## src/rtl/mux2_1.sv

```systemverilog
// Registered 2-to-1 datapath steering element: out takes a (sel=0) or b (sel=1)
// one clock after the inputs are sampled; synchronous active-low reset.
module mux2_1 #(
  parameter int               WIDTH     = 8,
  parameter logic [WIDTH-1:0] RESET_VAL = '0
) (
  input  logic             clk,
  input  logic             rst_n,
  input  logic [WIDTH-1:0] a,
  input  logic [WIDTH-1:0] b,
  input  logic             sel,
  output logic [WIDTH-1:0] out
);

  // Conditional operator (not an if/else) so an unknown sel merges a and b
  // bitwise in simulation instead of silently picking one operand.
  always_ff @(posedge clk) begin
    if (!rst_n) out <= RESET_VAL;
    else        out <= sel ? b : a;
  end

endmodule

```

## config.mk

```make
export PLATFORM = asap7
export DESIGN_NAME = mux2_1
export DESIGN_NICKNAME = d
export VERILOG_FILES = /design/src/rtl/mux2_1.sv
export SDC_FILE = /design/constraint.sdc
export NUM_CORES = 1
export LEC_CHECK = 0
export BUFFER_PORTS_ARGS = -buffer_cell BUFx3_ASAP7_75t_R
export CAP_MARGIN = 15
export CORE_AREA = 0.5 0.5 4.6 4.8
export CORNER = BC
export DETAILED_ROUTE_END_ITERATION = 12
export DIE_AREA = 0 0 5.1 5.3
export PLACE_DENSITY = 0.62
export SLEW_MARGIN = 10
export SYNTH_ARGS = -nofsm -noshare
export SYNTH_HDL_FRONTEND = slang
export SYNTH_SLANG_ARGS = --single-unit
```

## constraint.sdc

```tcl
# times in ps, capacitances in fF
create_clock -name clk -period 104 [get_ports clk]
set_input_delay 15.6 -clock clk [delete_from_list [all_inputs] [get_ports clk]]
set_output_delay 15.6 -clock clk [all_outputs]
set_load 1 [all_outputs]
```

# After elaboration in Yosys (flattened, before gate mapping)
# Cells that the tools add are included.
# classes
mux	1
# ops
operator	n
8-bit 2-to-1 mux	1
# totals
ff_bits	8
out_inout_bits	8

# Longest topological paths before layout
# depth
depth_word	1
ltp_mapped	3
mapped_depth_nobuf	3

# Worst setup path before layout
# Ideal clock, no wire load.
# synth_path
kind	input-to-reg
startpoint	in sel
endpoint	reg out[6]
arrival_ps	53.2
required_ps	89.1
path_slack_ps	35.9
path_stages	3
path_buffers	0
cell_sequence	INVx2 AO21x1 AND2x4
# synth_via
elab_chain_len	1
# synth_lines
item	line_no	source
start, declared	11	input logic sel,
8-bit 2-to-1 mux	19	else out <= sel ? b : a;
end signal, assigned	19	
end, declared	12	output logic [WIDTH-1:0] out
# Every way passes these cells.
# A chain may end at the register's enable or synchronous reset.

# Worst setup path in the final report
# layout_path
startpoint	reg out[7]
endpoint	out out[7]
# No word-level cell between the ends.

==> reports/metrics.cfg <==
[logic_synthesis]
synth_cells = 41
synth_top_area_frac = 0.4396
synthesis.area_um2 = 5.307
synth_area_per_cell_um2 = 0.1294
synth_cell_type_count = 6
synth_seq_cells = 8
yosys.area.top_type = DFFHQNx1
synth_area_leaders = DFFHQNx1 44%, AND2x4 22%, AND2x2 13%
seq_area_frac_synth = 0.4396
ys_warn_count = 1
synth_fp_nets = 60

[floorplanning]
io_pins = 27
die_w_um = 5.100
rows = 15
die-area_um2 = 27.03
start_util = 0.3236
die_y_um = 5.300
core_area_um2 = 16.40

[cts]
cts_sinks = 8
cts-hold-fix-buffers = 0
cts_buffers = 3
clock_path_buffers = 2
cts_resized = 0
cts_max_level = 1
path_clk_slew_ps = 11
cts_tree = done
postCtsSetupRepairBufs = 0
clockRootBuffer = BUFx2

[route]
route.detailed.drc = 0
routed_via_density = 3.630
drtPass1Iterations = 2
vias = 363
drt_iter0_markers = 4
wl_per_cell_um = 0.7000
ant_nets = 0
wirelength_um = 70
m3_length_um = 27
wl_m4_um = 9
m2_length_um = 26

[final_layout]
top_register = out
postLayoutCoreUtil = 0.5289
mostFrequentLayoutCell = BUFx3
syn_to_final_growth_pct = 63.47
drive_gt1_frac = 0.6571
largest_reg_flops = 8
top_regs = out (8)
final_nets = 91
n_antenna_cell = 0
fill_cells = 111

[global_routing]
top_usage_layer = M2
m4_usage = 0.02301
grt_pass1_wl_um = 136
overflow = 0
grt_pass1_vias = 429
grt_max_degree = 10
grtUsagem3 = 0.06365
use_m2 = 0.08780
grt_use_total = 0.04290

[timing]
fin_tns_setup_ps = 0
tightest_slew_ps = 23.56
slew_violations = 0
min_period_ps = 97.68
slew_headroom = 0.9264
fin_crit_sh = 0.9392
finalSetupViolCount = 0
rsz0062_at_grt = false
hold_viol_final = 0
hold_slack_ps = 10.10
max_freq_ghz = 10.24

[power_and_ir_drop]
vdd_drop_max_mv = 5.868
power.total_w = 0.0002710
p_per_area_nw_per_um2 = 31240
p_leak_nw = 5.852

[critical_path]
startpoint_type = register
path_max_fanout = 1
criticalPathCategory = register to output port
cp.required_ps = 88
end_kind = output port
arrival_ps = 82

[worst_hold_path]
hp-class = input port to register

[status]
status = finished clean

[placement]
gp_congestion = 0.5170
io_buffer_count = 26
hpwl_um = 67.20

[run]
max_cap_violations = 0

==> path summary, 6_finish.rpt <==
| kind | start | to | slack [ps] | cells after the start |
|---|---|---|---|---|
| setup / recovery | out[7]$_SDFF_PN0_ | out[7] | 6 | 2 |
| hold / removal | rst_n | out[7]$_SDFF_PN0_ | 10 | 2 |
==> layout make-up <==
type	instances	area (um2)	area share
Timing Repair Buffer	26	2.274	0.2622
Sequential cell	8	2.333	0.2689
Tap cell	30	0.8748	0.1008
Multi-Input combinational cell	24	2.566	0.2958
Inverter	9	0.4082	0.04706
Clock buffer	3	0.2187	0.02521
==> cell usage after synthesis (all sizes together) <==
master and count:
DFFHQN 8, AO21 8, INV 9, AND2 16
==> cell families (layout without fill, tap and decap cells) <==
family / count (synthesis) / count (layout) / synth area share
AO/OA/AOI/OAI: 8 / 8 / 0.1319
AND/OR/NAND/NOR: 16 / 16 / 0.3516
buffers and inverters: 9 / 38 / 0.07692
flip-flops: 8 / 8 / 0.4396
==> worst max-delay path, stage by stage, from the launching register on <==
cell and delay [ps]:
DFFHQNx1 36, INVx1 7, BUFx3 13
==> per-stage QoR <==
step	setup WS (ps)	cell area (um2)	cells
floorplan	35.88	5.307	41
global placement	13.88	8.456	97
detailed placement	12.63	8.456	97
CTS	5.396	8.675	100
global route	2.096	8.675	100
finish	6.318	8.675	100
==> power by group <==
group / internal (W) / leakage (nW) / switching [W]
logic: 0.0000495 / 4.44 / 0.0000216
clock network: 0.0000385 / 0.130 / 0.0000360
registers: 0.000123 / 1.28 / 0.00000197
total: 0.000211 / 5.85 / 0.0000595
==> layer usage <==
| metal | vias to the layer above | share of wire |
|---|---|---|
| M5 | 0 | 0.10 |
| M6 | 0 | 0 |
| M3 | 32 | 0.39 |
| M2 | 140 | 0.37 |
| M4 | 11 | 0.13 |
| M7 | - | 0 |
| M1 | 180 | - |
Note: power is estimated with default switching activity, not from simulation.
